## config.mk

```make
export PLATFORM = ihp-sg13g2
export DESIGN_NAME = serial_adder
export DESIGN_NICKNAME = d
export VERILOG_FILES = /design/src/rtl/serial_adder.sv
export SDC_FILE = /design/constraint.sdc
export NUM_CORES = 1
export LEC_CHECK = 0
export BUFFER_PORTS_ARGS = -buffer_cell sg13g2_buf_2
export CORE_MARGIN = 20
export CORE_UTILIZATION = 55
export CTS_BUF_LIST = sg13g2_buf_8
export DETAILED_ROUTE_END_ITERATION = 10
export GPL_TIMING_DRIVEN = 1
export PLACE_DENSITY_LB_ADDON = 0.12
export REMOVE_ABC_BUFFERS = 1
export SLEW_MARGIN = 15
export SYNTH_ARGS = -nofsm -noshare
export SYNTH_HDL_FRONTEND = slang
export SYNTH_SLANG_ARGS = --single-unit
```

## constraint.sdc

```tcl
create_clock -name clk_in -period 1.94 [get_ports clk_in]
set_input_delay 0.388 -clock clk_in [delete_from_list [all_inputs] [get_ports clk_in]]
set_output_delay 0.388 -clock clk_in [all_outputs]
set_load 0.05 [all_outputs]
```

## src/rtl/serial_adder.sv

```systemverilog
// Digit-serial adder/subtractor. Operands are captured on an accepted start and
// processed DIGIT bits per clock through a single DIGIT-bit adder slice, least
// significant digit first, with the inter-digit carry held in a flop. The
// result, carry and signed overflow are registered on the final digit and held
// until the next operation completes.
module serial_adder #(
    parameter int unsigned WIDTH = 8,
    parameter int unsigned DIGIT = 1
) (
    input  logic             clk_in,
    input  logic             rst_n_in,
    input  logic             start_in,
    input  logic             sub_in,
    input  logic [WIDTH-1:0] a_in,
    input  logic [WIDTH-1:0] b_in,
    input  logic             c_in,
    output logic             busy_out,
    output logic             done_out,
    output logic [WIDTH-1:0] sum_out,
    output logic             carry_out,
    output logic             overflow_out
);

    // Number of digits per operand and the counter that walks them.
    localparam int unsigned N  = WIDTH / DIGIT;
    localparam int unsigned CW = (N > 1) ? $clog2(N) : 1;
    localparam logic [CW-1:0] LAST = CW'(N - 1);

    typedef enum logic [1:0] {
        StIdle,
        StRun,
        StDone
    } state_e;

    state_e           r_state;
    state_e           w_state_next;

    // Captured operands and operation state.
    logic [WIDTH-1:0] r_a;
    logic [WIDTH-1:0] r_b;
    logic             r_sub;
    logic             r_carry;
    logic [CW-1:0]    r_cnt;

    // Partial result built up digit by digit; never visible on sum_out.
    logic [WIDTH-1:0] r_acc;

    // Held results.
    logic [WIDTH-1:0] r_sum;
    logic             r_cout;
    logic             r_ovf;

    logic             w_accept;
    logic             w_last;
    int unsigned      w_base;
    logic [DIGIT-1:0] w_a_dig;
    logic [DIGIT-1:0] w_b_dig;
    logic [DIGIT:0]   w_slice;
    logic             w_c_msb;
    logic [WIDTH-1:0] w_acc_next;

    // A start is accepted from IDLE and also from DONE (back-to-back operation).
    assign w_accept = start_in && ((r_state == StIdle) || (r_state == StDone));
    assign w_last   = (r_state == StRun) && (r_cnt == LAST);

    // One DIGIT-bit adder slice operating on the digit selected by the counter.
    always_comb begin
        w_base     = 32'(r_cnt) * DIGIT;
        w_a_dig    = r_a[w_base +: DIGIT];
        // Subtraction is a + ~b + ~borrow; the inverted borrow is preloaded into
        // the carry flop at capture time.
        w_b_dig    = r_b[w_base +: DIGIT] ^ {DIGIT{r_sub}};
        w_slice    = {1'b0, w_a_dig} + {1'b0, w_b_dig} + {{DIGIT{1'b0}}, r_carry};
        // Carry into the top bit of this digit, recovered from its sum bit. Only
        // consumed on the last digit, where that bit is the operand MSB.
        w_c_msb    = w_a_dig[DIGIT-1] ^ w_b_dig[DIGIT-1] ^ w_slice[DIGIT-1];
        w_acc_next = r_acc;
        w_acc_next[w_base +: DIGIT] = w_slice[DIGIT-1:0];
    end

    // State register.
    always_ff @(posedge clk_in or negedge rst_n_in) begin
        if (!rst_n_in) begin
            r_state <= StIdle;
        end else begin
            r_state <= w_state_next;
        end
    end

    // Next-state logic: IDLE -> RUN for N digits -> single-cycle DONE.
    always_comb begin
        w_state_next = r_state;
        unique case (r_state)
            StIdle: begin
                if (start_in) begin
                    w_state_next = StRun;
                end
            end
            StRun: begin
                if (r_cnt == LAST) begin
                    w_state_next = StDone;
                end
            end
            StDone: begin
                w_state_next = start_in ? StRun : StIdle;
            end
            default: begin
                w_state_next = StIdle;
            end
        endcase
    end

    // Operand capture, per-digit accumulation and result registration.
    always_ff @(posedge clk_in or negedge rst_n_in) begin
        if (!rst_n_in) begin
            r_a     <= '0;
            r_b     <= '0;
            r_sub   <= 1'b0;
            r_carry <= 1'b0;
            r_cnt   <= '0;
            r_acc   <= '0;
            r_sum   <= '0;
            r_cout  <= 1'b0;
            r_ovf   <= 1'b0;
        end else if (w_accept) begin
            r_a     <= a_in;
            r_b     <= b_in;
            r_sub   <= sub_in;
            r_carry <= c_in ^ sub_in;
            r_cnt   <= '0;
            r_acc   <= '0;
        end else if (r_state == StRun) begin
            r_carry <= w_slice[DIGIT];
            r_acc   <= w_acc_next;
            r_cnt   <= w_last ? '0 : r_cnt + CW'(1);
            if (w_last) begin
                r_sum  <= w_acc_next;
                r_cout <= w_slice[DIGIT];
                r_ovf  <= w_c_msb ^ w_slice[DIGIT];
            end
        end
    end

    assign busy_out     = (r_state == StRun);
    assign done_out     = (r_state == StDone);
    assign sum_out      = r_sum;
    assign carry_out    = r_cout;
    assign overflow_out = r_ovf;

endmodule
```

Yosys cells after proc, flatten, opt, wreduce, memory -nomap -nowiden
Index checks and enable logic that the tools add are counted.
- register bits after elaboration: 41
- bits of input ports: 21
- output and inout bits: 12
- logic and storage cells: 50
- add/sub/neg operators: 3
- $lt $le $gt $ge: 2
- eq/ne operators: 5
- shift operators: 2
- muxes and demuxes: 14
- bitwise logic cells: 6
- reduce and logical (&&, ||, !) cells: 8
- operator list (kind ; count):
    two-way mux 8 bit ; 2
    indexed part select 8 x 4 -> 1 bit ; 2
    two-way mux 3 bit ; 3
    bitwise mux 8 bit ; 1
    case mux 2 bit (3 select lines) ; 1
    XOR 1 bit ; 5
    < comparator 3 x 4 -> 1 bit (second input constant) ; 1
    two-way mux 1 bit ; 4
    two-way mux 2 bit ; 2
    adder 3 x 1 -> 3 bit (second input constant) ; 1
    demux 1 bit (select 3 bit) ; 1
    equality test 3 bit (second input constant) ; 1
    >= comparator 3 x 1 -> 1 bit (second input constant) ; 1
    logical AND 1 bit ; 3
    AND reduction 3 bit ; 1
    adder 1 x 1 -> 2 bit ; 1
    adder 2 x 1 -> 2 bit ; 1
    equality test 2 x 1 -> 1 bit (second input constant) ; 1
    equality test 2 bit (second input constant) ; 1
    zero test 2 bit ; 1
    != test 2 x 1 -> 1 bit (second input constant) ; 1
    != test 2 bit (second input constant) ; 1
    AND reduction 2 bit ; 1
    nonzero test 2 bit ; 1
    other kinds (2) ; 2

Logic depth before layout (Yosys ltp)
Gate-level depths: netlist of run 1.
- depth after elaboration: 7
- gate-level depth with buffers: 8
- mapped depth without buffers: 6

Least setup slack after synthesis of run 1
OpenSTA, ideal clock, no wires.
- kind: reg2reg
- start point: register r_state[0]
- end point: register r_sum[7], in the netlist sum_out[7]
- arrival: 1430 ps
- path slack: 386 ps
- stages on the path, launching flop included: 6
- buffers on the path: 1
- cell sequence: dfrbpq_1 -> nor2b_1 -> and2_1 -> and3_2 -> buf_1 -> mux2_1
- RTL lines (item ; RTL line ; RTL):
    start: declaration ; 35 ; state_e r_state;
    start signal: assignment ; 84 ; r_state <= StIdle;
    start signal: assignment ; 86 ; r_state <= w_state_next;
    equality test 2 x 1 -> 1 bit * ; - ;
    via busy_out ; 17 ; output logic busy_out,
    logical AND 1 bit ; 64 ; assign w_last = (r_state == StRun) && (r_cnt == LAST);
    AND reduction 3 bit (no line) * ; - ;
    end signal: assignment ; 137 ; r_sum <= w_acc_next;
    end: declaration ; 49 ; logic [WIDTH-1:0] r_sum;
The timed path passes the listed nets; every way through them passes the cells marked *.
A chain may end at the register's enable or synchronous reset.

Worst setup path after layout of run 1
- start point: register r_cnt[0]
- end point: register r_acc[3]
- cells in the longest elaborated chain, start to end: 7
- ends and longest elaborated chain (item ; RTL line ; RTL):
    start: declaration ; 43 ; logic [CW-1:0] r_cnt;
    start signal: assignment ; 135 ; r_cnt <= w_last ? '0 : r_cnt + CW'(1);
    indexed part select 8 x 4 -> 1 bit (tied with other cells) ; 72 ; w_b_dig = r_b[w_base +: DIGIT] ^ {DIGIT{r_sub}};
    XOR 1 bit or logical AND 1 bit (tied branches) ; 72, 78 ;
    adder 1 x 1 -> 2 bit or two-way mux 1 bit (tied branches) ; 73, 78 ;
    adder 2 x 1 -> 2 bit or demux 1 bit (select 3 bit) (tied branches) ; 73, 78 ;
    bitwise mux 8 bit * ; 78 ; w_acc_next[w_base +: DIGIT] = w_slice[DIGIT-1:0];
    two-way mux 8 bit * ; 132 ; end else if (r_state == StRun) begin
    two-way mux 8 bit * ; 125 ; end else if (w_accept) begin
    end signal: assignment ; 134 ; r_acc <= w_acc_next;
    end: declaration ; 46 ; logic [WIDTH-1:0] r_acc;
Every way passes the cells marked *; elsewhere a longest branch is shown, timed or not. The select of a mux whose other input is x is not followed.

==> summary.md, run 1 <==
| Metric | Value |
|---|---|
| Area grow syn2layout | 15.0% |
| Top post-synthesis cells by count | mux2_1, dfrbpq_1, nor2b_1 |
| Critical path launch point type | flip-flop |
| H-tree depth reported by CTS | 3 |
| Sw power | 936 uW |
| Ratio of cells with drive above 1 in the final layout | 22.2% |
| Peak VDD IR | 12.5 mV |
| DRC | 0 |
| Largest net degree at the start of global routing | 9 |
| Number of synthesized register bits | 40 |
| Metal4 WL | 55 microns |
| Area share of the largest cell type after synthesis | 58.0% |
| Post-route ant nets | 0 |
| Register area share after synthesis | 58.0% |
| Final setup viols | 0 |
| Least-Margin Pin Slew | 0.353 ns |
| Overall power | 3480 uW |
| Pre-CTS setup slack | 0.288 ns |
| FMAX | 605 MHz |
| Max Root-Sink Buffers | 2 |
| Starting Density | 57.5% |
| DIE WIDTH | 118 microns |
| Hold crit path type | reg -> reg |
| GR Overflow Total | 0 |
| Worst-path fanout max | 8 |
| Router iterations before antenna repair | 4 |
| Placed cell areas | 3670 sq um |
| Final wirelength | 5140 microns |
| Setup slack, reg-to-reg | 0.29 ns |
| Post-CTS Resized | 0 |
| Die H | 118 microns |
| DR WL Metal3 | 2230 microns |
| Insertion delay to the later sink of the worst-skew pair | 0.17 ns |
| Final std cells w/o fill | 194 |
| Postcts setup bufs | 0 |
| Setup_tns | 0 ns |
| Int Power | 2550 uW |
| First-pass GRT wire length | 8290 microns |
| Clock power share | 15.4% |
| Register share of total power | 50.7% |
| Vias/cell | 5.99 |
| Fin area | 3890 sq um |
| WHS Path Cells | 2 |
| Antenna violations before repair | 0 |
| Syn. warnings | 1 |
| Ant diodes | 0 |
| Starting DRT DRC Count | 50 |
| Max cap viols | 0 |
| Status | finished, final reports clean |
| Num CTS Buffers | 9 |
| Dpl hpwl | 3920 microns |
| Top cells by area, synth | dfrbpq_1, mux2_1, nor2b_1 |
| GPL Wtd Cong | 0.507 |
| Min-delay src | carry_out |
| Tap cells | 0 |
| Post-Route Skew | 0.00356 ns |
| Via count | 1162 |
| PnR worst setup slack | 0.288 ns |
| Unique masters post-synth | 22 |
| Vias in the first global route | 1284 |
| FF-to-FF path depth | 7 |
| DIE AREA | 14000 sq um |
| R2r startpoint | r_cnt[0] |
| Comb power frac | 33.9% |
| RSZ-0062 raised after global routing | no |
| Fin nets | 217 |
| Port Buffers | 32 |
| Drt wl/cell | 26.5 microns |
| WS Path Type | reg -> reg |
| Most common cell in the netlist | mux2_1 |
| Root buffer cell | buf_8 |
| DRT Metal2 WL | 2860 microns |
| Cell area power density | 896 nW/um^2 |
| Post-placement cell count | 185 |
| Slew HR | 85.9% |
| Hold EP | carry_out |
| Fill cells | 281 |
| RR Endpoint | r_acc[3] |
| Final Hold Vio Count | 0 |
| Core ar. | 5880 sq um |
| Gr usage total | 5.49% |
| Critical path required time | 1.99 ns |
| Leakage | 0.151 uW |
| Slew Limit Fails | 0 |
| Synth Area per Inst | 23.3 sq um |
| CTS tree | done |
| Clk sink count | 40 |
| Worst Path Arrival | 1.70 ns |
| Num rows | 20 |
| Net Sw Frac | 26.9% |
| Area leader, netlist | dfrbpq_1 |
| Setup crit end kind | flip-flop |
| Most used DFF post-synth | dfrbpq_1 |
| Final min period | 1.65 ns |
| I/O pin cnt | 33 |
| Worst-path clk slew | 0.03 ns |
| Mapped Area | 3380 sq um |
| Max-fanout violation count | 0 |
| Cell count after synthesis | 145 |
| Cts hold-fix bufs | 0 |
| Period utilization | 85.1% |
## registers in the layout, indices dropped and copies added (netlist names), 2 cells and up
signal and count:
r_cnt 3, r_state 2, sum_out 8, r_a 8, r_b 8, r_acc 7
## cell type report
type | instances | area (sq um) | share of cell area, %
repair buffers | 47 | 399 | 10.3
inverters | 2 | 10.9 | 0.280
flip-flops and latches | 40 | 1960 | 50.4
clock buffers | 9 | 212 | 5.46
multi-input cells | 96 | 1300 | 33.6
## layer usage
metal	up-vias	track usage, %	share of wire (%)
Metal5	-	0	0
Metal4	0	0	1.1
Metal3	12	8.88	43
Metal2	507	13.7	56
Metal1	643	-	-
## worst max path at each step
stage | from | to | slack (ns) | depth (start not counted)
detailed placement | r_cnt[0] | r_acc[3] | 0.29 | 7
floorplan | start_in | r_carry | 0.28 | 5
global placement | r_cnt[0] | r_acc[2] | 0.34 | 7
global route | r_cnt[1] | r_acc[6] | 0.12 | 6
CTS | r_cnt[0] | r_acc[3] | 0.28 | 7
finish | r_cnt[0] | r_acc[3] | 0.29 | 7
## cells by family after synthesis
family	synth area share, %
AND/OR/NAND/NOR	9.29
flip-flops	58.0
multiplexers	23.7
AO/OA/AOI/OAI	4.29
buffers and inverters	3.44
XOR/XNOR	1.29
## critical path: stages, from the launching register on
cell	delay, ns
dfrbpq_1	0.21
buf_1	0.20
mux2_1	0.21
mux4_1	0.28
and2_1	0.12
nor2_1	0.08
xnor2_1	0.26
mux2_1	0.17
## power groups by stage
stage               clock network [uW]  registers (uW)  logic (uW)
floorplan                            0            1880         778
global placement                     0            1770        1150
detailed placement                   0            1780        1180
CTS                                549            1770        1180
global route                       578            1800        1270
finish                             537            1760        1180
## through the flow
stage	hold WS [ns]	utilization (%)
6_report	0.301	66.1
5_1_grt	0.325	66.1
4_1_cts	0.304	66.1
3_5_place_dp	0.296	62.5
3_3_place_gp	0.290	62.5
2_1_floorplan	0.294	-
## placed cells by master, fill, tap and decap left out
master    netlist  layout
nand3_1         4       4
buf_2           0      32
dfrbpq_1       40      40
inv_1           2       2
and3_2          1       1
xnor2_1         3       3
nor2_1          6       6
buf_8           1       9
mux2_2          1       1
a22oi_1         1       1
mux4_1          1       1
mux2_1         41      41
a21oi_1         3       3
a221oi_1        1       1
nor2b_1        13      13
nand2b_1        5       5
nand2_1         3       3
and2_1          2       2
o21ai_1         6       6
a21o_1          3       3
buf_1           5      15
nor3_1          2       2
Power figures use the tool's default switching activity.
==> run 2, diff against run 1 <==
--- a/config.mk
+++ b/config.mk
@@ -11,6 +11,8 @@
 export CTS_BUF_LIST = sg13g2_buf_8
 export DETAILED_ROUTE_END_ITERATION = 10
 export GPL_TIMING_DRIVEN = 1
+export HOLD_SLACK_MARGIN = 0.05
+export MAX_ROUTING_LAYER = Metal4
 export PLACE_DENSITY_LB_ADDON = 0.12
 export REMOVE_ABC_BUFFERS = 1
 export SLEW_MARGIN = 15
==> summary.md, run 2 (same netlist as run 1, synthesis figures left out) <==
| Metric | Value |
|---|---|
| Status | finished, final reports clean (unchanged) |
| I/O pin cnt | 33 (unchanged) |
| Core ar. | 5880 sq um (unchanged) |
| Setup slack, reg-to-reg | 0.30 ns (was 0.29 ns) |
| Net Sw Frac | 26.9% (about the same) |
| Hold EP | carry_out (unchanged) |
| Max-fanout violation count | 0 (unchanged) |
| Cts hold-fix bufs | 0 (unchanged) |
| Comb power frac | 33.9% (about the same) |
| Period utilization | 84.7% (was 85.1%) |
| Slew HR | 86.0% (was 85.9%) |
| H-tree depth reported by CTS | 3 (unchanged) |
| Storage cell area | 1960 sq um (unchanged) |
| Final wirelength | 5160 microns (was 5140 microns) |
| Worst-path fanout max | 8 (unchanged) |
| Least-Margin Pin Slew | 0.351 ns (was 0.353 ns) |
| Via count | 1169 (was 1162) |
| First-pass GRT wire length | 8310 microns (was 8290 microns) |
| DRC | 0 (unchanged) |
| Port Buffers | 32 (unchanged) |
| Starting DRT DRC Count | 47 (was 50) |
| Drt wl/cell | 26.6 microns (was 26.5 microns) |
| Num CTS Buffers | 9 (unchanged) |
| Sw power | 938 uW (was 936 uW) |
| GR Overflow Total | 0 (unchanged) |
| Footprint of the multi-input gates | 1300 sq um (unchanged) |
| Hold crit path type | reg -> reg (unchanged) |
| Min-delay src | carry_out (unchanged) |
| Vias in the first global route | 1297 (was 1284) |
| FF-to-FF path depth | 6 (was 7) |
| RR Endpoint | r_acc[3] (unchanged) |
| Peak VDD IR | 12.4 mV (was 12.5 mV) |
| Dpl hpwl | 3920 microns (unchanged) |
| Fill cells | 281 (unchanged) |
| Setup_tns | 0 ns (unchanged) |
| Starting Density | 57.5% (unchanged) |
| Leakage | 0.151 uW (unchanged) |
| Max Root-Sink Buffers | 2 (unchanged) |
| Antenna violations before repair | 0 (unchanged) |
| Final Hold Vio Count | 0 (unchanged) |
| Ant diodes | 0 (unchanged) |
| Critical path launch point type | flip-flop (unchanged) |
| Cell area power density | 896 nW/um^2 (about the same) |
| WS Path Type | reg -> reg (unchanged) |
| Slew Limit Fails | 0 (unchanged) |
| Setup crit end kind | flip-flop (unchanged) |
| Insertion delay to the later sink of the worst-skew pair | 0.17 ns (about the same) |
| FMAX | 608 MHz (was 605 MHz) |
| Largest net degree at the start of global routing | 9 (unchanged) |
| DIE AREA | 14000 sq um (unchanged) |
| WHS Path Cells | 2 (unchanged) |
| Num rows | 20 (unchanged) |
| Vias/cell | 6.03 (was 5.99) |
| Register share of total power | 50.7% (about the same) |
| RSZ-0062 raised after global routing | no (unchanged) |
| CTS tree | done (unchanged) |
| Router iterations before antenna repair | 4 (unchanged) |
| Critical path required time | 1.99 ns (about the same) |
| Tap cells | 0 (unchanged) |
| R2r startpoint | r_cnt[1] (was r_cnt[0]) |
| GPL Wtd Cong | 0.626 (was 0.507) |
| Postcts setup bufs | 0 (unchanged) |
| Ratio of cells with drive above 1 in the final layout | 22.2% (unchanged) |
| Overall power | 3480 uW (about the same) |
| Worst Path Arrival | 1.69 ns (was 1.70 ns) |
| Post-CTS Resized | 0 (unchanged) |
| Fin nets | 217 (unchanged) |
| Most frequent cells in the layout | mux2_1, dfrbpq_1, buf_2, buf_1, nor2b_1 (unchanged) |
| Commonest non-fill, non-tap cell in the layout | mux2_1 (unchanged) |
| Root buffer cell | buf_8 (unchanged) |
| Area grow syn2layout | 15.0% (unchanged) |
| Final setup viols | 0 (unchanged) |
| Clk sink count | 40 (unchanged) |
| DIE WIDTH | 118 microns (unchanged) |
| Gr usage total | 7.66% (was 5.49%) |
| Post-route ant nets | 0 (unchanged) |
| Clock power share | 15.4% (about the same) |
| Max cap viols | 0 (unchanged) |
| Int Power | 2550 uW (about the same) |
| Final min period | 1.64 ns (was 1.65 ns) |
| Die H | 118 microns (unchanged) |
| Post-Route Skew | 0.00380 ns (was 0.00356 ns) |
| Worst-path clk slew | 0.03 ns (about the same) |
## run 2: cell counts in the layout (fill, tap and decap cells not counted)
No cell type changed its count.
## run 2: power groups by stage
stage / registers [uW] / clock network [uW] / logic (uW)
floorplan: 1880 / 0 / 778
global placement: 1770 / 0 / 1150
detailed placement: 1780 / 0 / 1180
CTS: 1770 / 549 / 1180
global route: 1800 / 578 / 1270
finish: 1770 / 538 / 1180
## run 2: area by class of cell
class,count,area share (%)
flip-flops and latches,40,50.4
multi-input cells,96,33.6
repair buffers,47,10.3
clock buffers,9,5.46
inverters,2,0.280
## run 2: how the worst max path moves through the flow
stage             start  endpoint  slack (ns)  depth (start not counted)
6_report       r_cnt[1]  r_acc[3]        0.30                          6
5_1_grt        r_cnt[1]  r_acc[6]        0.12                          6
4_1_cts        r_cnt[0]  r_acc[3]        0.28                          7
3_5_place_dp   r_cnt[0]  r_acc[3]        0.29                          7
3_3_place_gp   r_cnt[0]  r_acc[2]        0.34                          7
2_1_floorplan  start_in   r_carry        0.28                          5
## run 2: metrics by stage
stage          util [%]  setup slack (ns)  hold WS (ns)  std cells  instance area, sq um
3_5_place_dp       62.5             0.288         0.296        185                  3670
3_3_place_gp       62.5             0.340         0.290        185                  3670
4_1_cts            66.1             0.276         0.304        194                  3890
5_1_grt            66.1             0.121         0.325        194                  3890
6_report           66.1             0.296         0.301        194                  3890
2_1_floorplan         -             0.277         0.294        138                  3270
## run 2: per-layer routing
metal	vias to the layer above	GRT usage (%)	wire [microns]
Metal3	14	8.88	2250
Metal4	0	0	65
Metal5	-	-	0
Metal2	514	13.7	2850
Metal1	641	-	-
## run 2: critical path, cell delays in order, from the launching register on
cell,delay (ns)
dfrbpq_1,0.27
mux2_1,0.21
mux2_1,0.12
a221oi_1,0.17
xnor2_1,0.26
xnor2_1,0.33
mux2_1,0.17
